==> src/rtl/alu_issue_pkg.sv <==
// Shared constants and types for the ALU decode/issue stage:
// RV32I opcode/funct encodings, ALU operator codes and the issue entry record.
package alu_issue_pkg;

    localparam logic [6:0] OPCODE_OP     = 7'b0110011;
    localparam logic [6:0] OPCODE_OP_IMM = 7'b0010011;
    localparam logic [6:0] OPCODE_LUI    = 7'b0110111;
    localparam logic [6:0] OPCODE_AUIPC  = 7'b0010111;

    localparam logic [2:0] FUNCT3_ADD  = 3'b000;
    localparam logic [2:0] FUNCT3_SLL  = 3'b001;
    localparam logic [2:0] FUNCT3_SLT  = 3'b010;
    localparam logic [2:0] FUNCT3_SLTU = 3'b011;
    localparam logic [2:0] FUNCT3_XOR  = 3'b100;
    localparam logic [2:0] FUNCT3_SR   = 3'b101;
    localparam logic [2:0] FUNCT3_OR   = 3'b110;

    localparam logic [6:0] FUNCT7_BASE = 7'b0000000;
    localparam logic [6:0] FUNCT7_ALT  = 7'b0100000;

    localparam logic [3:0] ALU_OPERATOR_ADD  = 4'd0;
    localparam logic [3:0] ALU_OPERATOR_SUB  = 4'd1;
    localparam logic [3:0] ALU_OPERATOR_SLL  = 4'd2;
    localparam logic [3:0] ALU_OPERATOR_SLT  = 4'd3;
    localparam logic [3:0] ALU_OPERATOR_SLTU = 4'd4;
    localparam logic [3:0] ALU_OPERATOR_XOR  = 4'd5;
    localparam logic [3:0] ALU_OPERATOR_SRL  = 4'd6;
    localparam logic [3:0] ALU_OPERATOR_SRA  = 4'd7;
    localparam logic [3:0] ALU_OPERATOR_OR   = 4'd8;

    typedef struct packed {
        logic [3:0]  op;
        logic [31:0] operand1;
        logic [31:0] operand2;
        logic [4:0]  rd;
        logic        rd_we;
        logic        illegal;
    } issue_t;

    localparam issue_t ISSUE_RESET = '{
        op:       ALU_OPERATOR_ADD,
        operand1: 32'd0,
        operand2: 32'd0,
        rd:       5'd0,
        rd_we:    1'b0,
        illegal:  1'b0
    };

    // Sign-extend the 12-bit I-type immediate.
    function automatic logic [31:0] sext12(input logic [11:0] imm);
        return {{20{imm[11]}}, imm};
    endfunction

endpackage

==> src/rtl/alu_issue_decode.sv <==
// Pure combinational decode of one RV32I instruction into ALU operator,
// operands, destination and illegal flag. Sources arrive already bypassed.
module alu_issue_decode
    import alu_issue_pkg::*;
(
    input  logic [31:0] instr,
    input  logic [31:0] pc,
    input  logic [31:0] src1,
    input  logic [31:0] src2,
    output issue_t      fields
);

    logic [6:0]  opcode_s;
    logic [2:0]  funct3_s;
    logic [6:0]  funct7_s;
    logic [4:0]  rd_s;
    logic [31:0] imm_i_s;
    logic [31:0] imm_u_s;
    logic [31:0] shamt_s;

    assign opcode_s = instr[6:0];
    assign funct3_s = instr[14:12];
    assign funct7_s = instr[31:25];
    assign rd_s     = instr[11:7];
    assign imm_i_s  = sext12(instr[31:20]);
    assign imm_u_s  = {instr[31:12], 12'd0};
    assign shamt_s  = {27'd0, instr[24:20]};

    logic        legal_s;
    logic [3:0]  op_s;
    logic [31:0] opnd1_s;
    logic [31:0] opnd2_s;

    // Select operator and operands by opcode/funct; anything unknown is left illegal.
    always_comb begin
        legal_s = 1'b0;
        op_s    = ALU_OPERATOR_ADD;
        opnd1_s = 32'd0;
        opnd2_s = 32'd0;
        case (opcode_s)
            OPCODE_OP: begin
                opnd1_s = src1;
                opnd2_s = src2;
                case (funct3_s)
                    FUNCT3_ADD: begin
                        if (funct7_s == FUNCT7_BASE) begin
                            legal_s = 1'b1;
                            op_s    = ALU_OPERATOR_ADD;
                        end else if (funct7_s == FUNCT7_ALT) begin
                            legal_s = 1'b1;
                            op_s    = ALU_OPERATOR_SUB;
                        end else begin
                            legal_s = 1'b0;
                        end
                    end
                    FUNCT3_SLL:  begin legal_s = (funct7_s == FUNCT7_BASE); op_s = ALU_OPERATOR_SLL;  end
                    FUNCT3_SLT:  begin legal_s = (funct7_s == FUNCT7_BASE); op_s = ALU_OPERATOR_SLT;  end
                    FUNCT3_SLTU: begin legal_s = (funct7_s == FUNCT7_BASE); op_s = ALU_OPERATOR_SLTU; end
                    FUNCT3_XOR:  begin legal_s = (funct7_s == FUNCT7_BASE); op_s = ALU_OPERATOR_XOR;  end
                    FUNCT3_SR: begin
                        if (funct7_s == FUNCT7_BASE) begin
                            legal_s = 1'b1;
                            op_s    = ALU_OPERATOR_SRL;
                        end else if (funct7_s == FUNCT7_ALT) begin
                            legal_s = 1'b1;
                            op_s    = ALU_OPERATOR_SRA;
                        end else begin
                            legal_s = 1'b0;
                        end
                    end
                    FUNCT3_OR:   begin legal_s = (funct7_s == FUNCT7_BASE); op_s = ALU_OPERATOR_OR;   end
                    // AND: the ALU has no AND operator
                    default:     legal_s = 1'b0;
                endcase
            end
            OPCODE_OP_IMM: begin
                opnd1_s = src1;
                opnd2_s = imm_i_s;
                case (funct3_s)
                    FUNCT3_ADD:  begin legal_s = 1'b1; op_s = ALU_OPERATOR_ADD;  end
                    FUNCT3_SLT:  begin legal_s = 1'b1; op_s = ALU_OPERATOR_SLT;  end
                    FUNCT3_SLTU: begin legal_s = 1'b1; op_s = ALU_OPERATOR_SLTU; end
                    FUNCT3_XOR:  begin legal_s = 1'b1; op_s = ALU_OPERATOR_XOR;  end
                    FUNCT3_OR:   begin legal_s = 1'b1; op_s = ALU_OPERATOR_OR;   end
                    FUNCT3_SLL: begin
                        opnd2_s = shamt_s;
                        legal_s = (funct7_s == FUNCT7_BASE);
                        op_s    = ALU_OPERATOR_SLL;
                    end
                    FUNCT3_SR: begin
                        opnd2_s = shamt_s;
                        if (funct7_s == FUNCT7_BASE) begin
                            legal_s = 1'b1;
                            op_s    = ALU_OPERATOR_SRL;
                        end else if (funct7_s == FUNCT7_ALT) begin
                            legal_s = 1'b1;
                            op_s    = ALU_OPERATOR_SRA;
                        end else begin
                            legal_s = 1'b0;
                        end
                    end
                    // ANDI: no AND operator
                    default: legal_s = 1'b0;
                endcase
            end
            OPCODE_LUI: begin
                legal_s = 1'b1;
                opnd1_s = 32'd0;
                opnd2_s = imm_u_s;
            end
            OPCODE_AUIPC: begin
                legal_s = 1'b1;
                opnd1_s = pc;
                opnd2_s = imm_u_s;
            end
            default: legal_s = 1'b0;
        endcase
    end

    // Illegal instructions become a harmless ADD 0,0 with no register write.
    always_comb begin
        fields    = ISSUE_RESET;
        fields.rd = rd_s;
        if (legal_s) begin
            fields.op       = op_s;
            fields.operand1 = opnd1_s;
            fields.operand2 = opnd2_s;
            fields.rd_we    = (rd_s != 5'd0);
            fields.illegal  = 1'b0;
        end else begin
            fields.illegal  = 1'b1;
        end
    end

endmodule

==> src/rtl/alu_issue.sv <==
// Decode/issue stage: valid/ready intake from fetch, register-file read with
// writeback bypass, one-entry pipeline register toward EX, and issue counter.
module alu_issue
    import alu_issue_pkg::*;
(
    input  logic        clk,
    input  logic        rst,
    input  logic        in_valid,
    output logic        in_ready,
    input  logic [31:0] in_pc,
    input  logic [31:0] in_instr,
    input  logic        flush,
    output logic [4:0]  rs1_addr,
    output logic [4:0]  rs2_addr,
    input  logic [31:0] rs1_data,
    input  logic [31:0] rs2_data,
    input  logic        wb_en,
    input  logic [4:0]  wb_addr,
    input  logic [31:0] wb_data,
    output logic        out_valid,
    input  logic        out_ready,
    output logic [3:0]  out_operator,
    output logic [31:0] out_operand1,
    output logic [31:0] out_operand2,
    output logic [4:0]  out_rd,
    output logic        out_rd_we,
    output logic        out_illegal,
    output logic [31:0] issue_count
);

    logic        accept_s;
    logic [31:0] src1_s;
    logic [31:0] src2_s;
    issue_t      dec_s;
    issue_t      entry_r;
    logic        out_valid_r;
    logic [31:0] count_r;

    assign rs1_addr = in_instr[19:15];
    assign rs2_addr = in_instr[24:20];

    // The slot can take a new instruction when empty or being drained this cycle.
    assign in_ready = !out_valid_r || out_ready;
    assign accept_s = in_valid && in_ready;

    // Writeback bypass: x0 is never forwarded.
    assign src1_s = (wb_en && (wb_addr != 5'd0) && (wb_addr == rs1_addr)) ? wb_data : rs1_data;
    assign src2_s = (wb_en && (wb_addr != 5'd0) && (wb_addr == rs2_addr)) ? wb_data : rs2_data;

    alu_issue_decode u_decode (
        .instr  (in_instr),
        .pc     (in_pc),
        .src1   (src1_s),
        .src2   (src2_s),
        .fields (dec_s)
    );

    // Pipeline register: flush wins over accept; a stalled entry holds every field.
    always_ff @(posedge clk or posedge rst) begin
        if (rst) begin
            out_valid_r <= 1'b0;
            entry_r     <= ISSUE_RESET;
        end else if (flush) begin
            out_valid_r <= 1'b0;
        end else if (accept_s) begin
            out_valid_r <= 1'b1;
            entry_r     <= dec_s;
        end else if (out_ready) begin
            out_valid_r <= 1'b0;
        end else begin
            out_valid_r <= out_valid_r;
        end
    end

    // Count every entry handed to EX; wraps naturally at 32 bits.
    always_ff @(posedge clk or posedge rst) begin
        if (rst) begin
            count_r <= 32'd0;
        end else if (out_valid_r && out_ready) begin
            count_r <= count_r + 32'd1;
        end else begin
            count_r <= count_r;
        end
    end

    assign out_valid    = out_valid_r;
    assign out_operator = entry_r.op;
    assign out_operand1 = entry_r.operand1;
    assign out_operand2 = entry_r.operand2;
    assign out_rd       = entry_r.rd;
    assign out_rd_we    = entry_r.rd_we;
    assign out_illegal  = entry_r.illegal;
    assign issue_count  = count_r;

endmodule

==> config.mk <==
export PLATFORM = asap7
export DESIGN_NAME = alu_issue
export DESIGN_NICKNAME = d
export VERILOG_FILES = /design/src/rtl/alu_issue_pkg.sv /design/src/rtl/alu_issue_decode.sv /design/src/rtl/alu_issue.sv
export SDC_FILE = /design/constraint.sdc
export NUM_CORES = 1
export LEC_CHECK = 0
export ABC_CLOCK_PERIOD_IN_PS = 805
export BUFFER_PORTS_ARGS = -buffer_cell BUFx2_ASAP7_75t_R
export CAP_MARGIN = 20
export CORE_ASPECT_RATIO = 1.4
export CORE_MARGIN = 1
export CORE_UTILIZATION = 55
export CORNER = WC
export CTS_CLUSTER_DIAMETER = 20
export CTS_CLUSTER_SIZE = 8
export DETAILED_ROUTE_END_ITERATION = 10
export GPL_TIMING_DRIVEN = 0
export PLACE_DENSITY = 0.91
export RECOVER_POWER = 100
export SLEW_MARGIN = 40
export SYNTH_ARGS = -nofsm -noshare
export SYNTH_HDL_FRONTEND = slang
export SYNTH_SLANG_ARGS = --single-unit
==> constraint.sdc <==
# times in ps, capacitances in fF
create_clock -name clk -period 805 [get_ports clk]
set_clock_uncertainty 10 [all_clocks]
set_input_delay 80.5 -clock clk [delete_from_list [all_inputs] [get_ports clk]]
set_output_delay 80.5 -clock clk [all_outputs]
set_load 1 [all_outputs]
==> flow_summary.ini, run 1 <==
[critical_path]
cp.depth = 7
slowest_stage = DFFASRHQNx1
timing.reg2reg.setup_slack_ps = 189
crit_path_max_incr_delay_ps = 123
reg2regPathDepth = 7
cp-start-kind = register
crit_family = simple AND/OR/NAND/NOR gates
path_cells = OR3x1 -> OR4x2 -> OR5x1 -> OR5x1 -> BUFx2 -> OR3x1 -> XNOR2x2
crit_arrival_ps = 682
cp_data_required_time_ps = 870
crit_buf_inv = 1
crit_path_end_kind = register
worstPathMaxFanout = 10
critical_path_class = reg -> reg

[layout]
final_area_um2 = 129
instances_no_fill = 1221
diodes = 0
final_nets = 1273
area_delta_synth_final_pct = 33.3
drive_gt1_share_pct = 45.2

[floorplanning]
die_width_um = 13.2
initial_core_util_pct = 56.3
die_area_um2 = 233
boundaryPins = 290
fp.dieH_um = 17.7
rows = 57
coreArea_um2 = 171

[sta]
grt_setup_unrepaired = no
worst_slew_pin_slew_ps = 190
max_freq_mhz = 1620
finalSetupTns_ps = 0
final_hold_viol_count = 0
slew_headroom_pct = 40.7
period_minus_slack_ps = 616
slew_violations = 0
fin_crit_sh_pct = 76.6
setup_violations = 0

[clocking]
root_buffer = BUFx4
htreeDepth = 3
clkTransAtPathRegs_ps = 50
clock_sinks = 108
cts_tree = built
clk_latency_ps = 104
post-cts-setup-buffers = 0
clock_path_buffers = 2
numCtsBuffers = 9

[drt]
avgRoutedWirePerCell_um = 2.25
drt_drc_violations_left = 0
drt_first_pass_iters = 4
first_iter_violations = 334
vias = 8485
wl_um = 2750
postRouteAntennaNets = 0
drt-vias-per-instance = 6.95

[global_route]
grt_pass1_wl_um = 4090
overflow = 0
grt_start_max_net_pins = 25
grt_pass1_vias = 8155
grt_usage_pct = 14.0

[synth]
synth.area.top_cells = DFFASRHQNx1 42%, AO221x1 9.5%, AO22x1 8.3%
synthCells = 688
ys_async_sr_fraction_pct = 100
synth_flop_cell = DFFASRHQNx1
synth.top_cell.area_share_pct = 42.4
ys_types = 30
synth_area_leader_cell = DFFASRHQNx1
synth_warnings = 1
seq_area_frac_synth_pct = 42.4
syn_area_per_cell_um2 = 0.140
ys_seq_elements = 108
syn_area_um2 = 96.5

[outcome]
run_status = completed

[power]
ir_drop_mv = 1.93
power_frac_comb_pct = 26.8
power_frac_clock_pct = 30.5
power_frac_seq_pct = 42.7
p_int_uw = 146
leakage_nw = 1390
swShare_pct = 36.4
fin_total_pwr_uw = 233
power_density_nw_per_um2 = 1810
switchingPower_uw = 84.7

[hold_path]
hold_depth = 4
hold_class = in -> reg

[placement]
hpwl_um = 2360
io_buffers = 287
dp_cells = 1201
dpl_cell_area_um2 = 127
gp_congestion = 0.612

[run]
drv_cap = 0
-- repair_timing --
| item | in CTS | in global routing |
|---|---|---|
| hold buffers | 4 | 0 |
| gates resized for setup | 0 | 0 |
| endpoints found under the hold margin | 13 | 0 |
-- state kept, by name, summed over array words and instances (netlist names) --
signal	flops
issue_count	32
out_operand1	32
out_operand2	32
out_rd	5
out_operator	4
out_illegal	1
out_rd_we	1
out_valid	1
-- cell type report --
class,count,area (um^2)
Clock inverter,7,1.74
Tie cell,108,4.72
Tap cell,114,3.32
Timing Repair Buffer,296,21.6
Inverter,121,5.31
Clock buffer,9,0.919
Sequential cell,108,40.9
Buffer,67,4.88
Multi-Input combinational cell,391,45.1
Fill cell,880,42.6
-- logic make-up (layout without fill, tap and decap cells) --
logic type | Yosys count | after routing | synth area share [%]
AO/OA/AOI/OAI | 179 | 179 | 23.9
XOR/XNOR | 42 | 42 | 7.00
buffers and inverters | 188 | 500 | 10.7
flip-flops | 108 | 108 | 42.4
other | 1 | 108 | 0.0453
AND/OR/NAND/NOR | 170 | 170 | 15.9
-- final timing paths --
check | end | start
min in group asynchronous | out_operand1[7] | rst
max in group asynchronous | out_operand1[31] | rst
setup / recovery | issue_count[28] | issue_count[10]
hold / removal | issue_count[0] | out_ready
setup reg to reg | issue_count[28] | issue_count[10]
hold reg to reg | out_illegal | out_illegal
-- metal layers --
| metal | track usage [%] | vias up | wire length [um] | part of all wire [%] |
|---|---|---|---|---|
| M1 | - | 3111 | - | - |
| M2 | 25.1 | 4385 | 732 | 27 |
| M3 | 29.8 | 798 | 1330 | 49 |
| M4 | 7.37 | 189 | 445 | 16 |
| M5 | 6.57 | 2 | 233 | 8.5 |
| M6 | 0 | 0 | 2 | 0.073 |
| M7 | 0 | - | 0 | 0 |
-- worst register-to-register path, delay by kind of cell (launching register included) --
kind,cells,stage delay [ps]
buf+inv,1,56
flops,1,123
simple gates,5,357
xor+xnor,1,45
-- stage by stage --
| stage | hold WS [ps] | utilization, % | worst slack [ps] |
|---|---|---|---|
| 2_1_floorplan | 71.5 | - | 206 |
| 3_3_place_gp | 74.9 | 73.2 | 46.3 |
| 3_5_place_dp | 75.8 | 73.9 | 210 |
| 4_1_cts | 15.7 | 75.6 | 202 |
| 5_1_grt | 14.8 | 75.1 | 178 |
| 6_report | 18.6 | 75.1 | 189 |
-- power by group through the flow --
stage | logic [mW] | registers, mW | clock network [mW]
CTS | 0.0634 | 0.0993 | 0.0716
floorplan | 0.0352 | 0.101 | 0
global route | 0.0653 | 0.100 | 0.0751
finish | 0.0623 | 0.0993 | 0.0709
detailed placement | 0.0630 | 0.102 | 0
global placement | 0.0609 | 0.102 | 0
-- cell usage after synthesis, drive strengths merged, types with 13 or more instances --
library cell,instances
OR3,17
AND3,52
DFFASRHQN,108
AO22,61
BUF,67
XNOR2,40
AO21,24
AO221,63
OR4,14
AND2,51
INV,121
NOR2,13
-- cells in the final DEF, fill, tap and decap left out, types with 5 or more instances in the layout --
cell type    count
AND2x2          51
AND3x1          52
AO21x1          24
AO221x1         63
AO22x1          61
AO32x1          10
BUFx2          363
BUFx4            9
DFFASRHQNx1    108
INVx1          120
NAND2x1          5
NOR2x1          13
OA21x2          10
OR2x2            9
OR3x1           17
OR4x1           10
TIEHIx1        108
XNOR2x2         39
(Power assumes the default switching activity.)
==> run 2, diff against run 1 <==
--- a/config.mk
+++ b/config.mk
@@ -5,18 +5,18 @@
 export SDC_FILE = /design/constraint.sdc
 export NUM_CORES = 1
 export LEC_CHECK = 0
-export ABC_CLOCK_PERIOD_IN_PS = 805
+export ABC_CLOCK_PERIOD_IN_PS = 570
 export BUFFER_PORTS_ARGS = -buffer_cell BUFx2_ASAP7_75t_R
 export CAP_MARGIN = 20
 export CORE_ASPECT_RATIO = 1.4
 export CORE_MARGIN = 1
-export CORE_UTILIZATION = 55
+export CORE_UTILIZATION = 51
 export CORNER = WC
 export CTS_CLUSTER_DIAMETER = 20
 export CTS_CLUSTER_SIZE = 8
 export DETAILED_ROUTE_END_ITERATION = 10
 export GPL_TIMING_DRIVEN = 0
-export PLACE_DENSITY = 0.91
+export PLACE_DENSITY = 0.86
 export RECOVER_POWER = 100
 export SLEW_MARGIN = 40
 export SYNTH_ARGS = -nofsm -noshare
==> constraint.sdc (replaced) <==
# times in ps, capacitances in fF
create_clock -name clk -period 570 [get_ports clk]
set_clock_uncertainty 10 [all_clocks]
set_input_delay 57 -clock clk [delete_from_list [all_inputs] [get_ports clk]]
set_output_delay 57 -clock clk [all_outputs]
set_load 1 [all_outputs]
==> flow_summary.ini, run 2 (synthesized netlist as in run 1, its figures left out) <==
[floorplanning]
die_area_um2 = 249
rows = 59
die_width_um = 13.6
initial_core_util_pct = 52.4
fp.dieH_um = 18.3
coreArea_um2 = 184
boundaryPins = 290

[run]
drv_cap = 0

[drt]
drt-vias-per-instance = 6.90
wl_m3_um = 1400
first_iter_violations = 310
m2Wirelength_um = 800
wl_um = 2850
top_layer_used = M5
drt_drc_violations_left = 0
wl_m4_um = 446
avgRoutedWirePerCell_um = 2.26
vias = 8707
postRouteAntennaNets = 0
drt_first_pass_iters = 4

[layout]
final_core_util_pct = 71.0
drive_gt1_share_pct = 46.9
most-common-layout-cells = 398 x BUFx2, 120 x INVx1, 108 x DFFASRHQNx1, 108 x TIEHIx1, 63 x AO221x1
final_nets = 1310
diodes = 0
final_area_um2 = 131
final_common_cell = BUFx2
fillers = 991
area_delta_synth_final_pct = 35.5

[placement]
hpwl_um = 2370
io_buffers = 287
gp_congestion = 0.600
dpl_cell_area_um2 = 127

[clocking]
numCtsBuffers = 9
clock_sinks = 108
clk_latency_ps = 101
htreeDepth = 3
root_buffer = BUFx4
cts_tree = built
clkTransAtPathRegs_ps = 51
clock_path_buffers = 2

[sta]
slew_headroom_pct = 25.8
slew_violations = 0
setup_violations = 0
max_freq_mhz = 1760
holdWs_ps = 4.14
worst_slew_pin_slew_ps = 237
final_hold_viol_count = 0
grt_setup_unrepaired = yes
fin_crit_sh_pct = 99.4
period_minus_slack_ps = 567

[global_route]
grt_pass1_vias = 8208
grt_usage_pct = 13.7
grt_start_max_net_pins = 37
grt_pass1_wl_um = 4270
overflow = 0

[critical_path]
cp-start-kind = register
path_common_cell = OR4x1
path_cells = BUFx2 -> OR4x1 -> OR4x1 -> OR4x2 -> OR4x1 -> OR4x1 -> XNOR2x2
cp_data_required_time_ps = 631
crit_path_end_kind = register
crit_path_max_incr_delay_ps = 106
worstPathMaxFanout = 3
crit_arrival_ps = 628
slowest_stage = DFFASRHQNx1
critical_path_class = reg -> reg

[power]
p_int_uw = 211
power_frac_clock_pct = 27.6
switchingPower_uw = 116
swShare_pct = 35.4
leakage_nw = 1430
power_density_nw_per_um2 = 2510
ir_drop_mv = 1.50
power_frac_seq_pct = 42.2
power_frac_comb_pct = 30.2

[outcome]
run_status = completed

[hold_path]
hold_class = in -> reg
==> run 2: cell types whose count changed in the layout (fill, tap and decap cells not counted), sizes merged <==
| cell | before | now |
|---|---|---|
| BUF | 372 | 410 |
| CKINVDC | 4 | 1 |
| INV | 124 | 126 |
==> run 2: layout make-up <==
| type | count | area, um^2 | area share, % |
|---|---|---|---|
| Tie cell | 108 | 4.72 | 3.62 |
| Buffer | 67 | 5.03 | 3.85 |
| Clock inverter | 6 | 0.802 | 0.614 |
| Multi-Input combinational cell | 391 | 45.1 | 34.5 |
| Inverter | 121 | 5.31 | 4.06 |
| Timing Repair Buffer | 333 | 24.3 | 18.6 |
| Sequential cell | 108 | 40.9 | 31.3 |
| Clock buffer | 10 | 0.991 | 0.759 |
| Tap cell | 118 | 3.44 | 2.63 |
==> run 2: through the flow <==
| stage | setup WS (ps) | TNS, ps | power, mW | std cells |
|---|---|---|---|---|
| global placement | -13.6 | -64.4 | 0.230 | 1200 |
| floorplan | 11.7 | 0 | 0.192 | 795 |
| detailed placement | -16.3 | -77.2 | 0.233 | 1203 |
| finish | 3.40 | 0 | 0.328 | 1262 |
| global route | -2.81 | -3.96 | 0.339 | 1262 |
| CTS | -0.543 | -0.543 | 0.328 | 1242 |
==> run 2: critical path: cells and delay by family (launching register included) <==
kind,cells,cell delay [ps]
DFF,1,106
xor gates and xnor gates,1,46
and+or+nand+nor,5,330
buffers and inverters,1,43
==> run 2: what timing repair did <==
| action | CTS | global route |
|---|---|---|
| endpoints found under the setup margin | 6 | 6 |
| setup buffers | 10 | 9 |
| hold buffers | 13 | 11 |
| pin swaps | 3 | 4 |
| resized for setup | 0 | 0 |
| endpoints found under the hold margin | 83 | 8 |
==> run 2: path summary, 6_finish.rpt <==
kind | start | endpoint | slack, ps | cells after the start
min | rs2_data[24] | out_operand2[24] | 4 | 3
max reg2reg | issue_count[8] | issue_count[21] | 3 | 7
min reg2reg | out_illegal | out_illegal | 77 | 1
max in group asynchronous | rst | issue_count[4] | 170 | 7
max | issue_count[8] | issue_count[21] | 3 | 7
min in group asynchronous | rst | out_operand1[7] | 42 | 5
==> run 2: power by group through the flow <==
stage	combinational, mW	sequential, mW	clock, mW
2_1_floorplan	0.0494	0.143	0
5_1_grt	0.104	0.139	0.0957
6_report	0.0993	0.138	0.0906
3_5_place_dp	0.0883	0.144	0
4_1_cts	0.0985	0.138	0.0909
3_3_place_gp	0.0856	0.144	0
==> run 2: metal layers <==
metal | vias to the layer above | GRT usage [%]
M7 | - | 0
M6 | 0 | 0
M5 | 0 | 6.06
M4 | 188 | 6.96
M3 | 778 | 28.4
M2 | 4556 | 26.1
M1 | 3185 | -
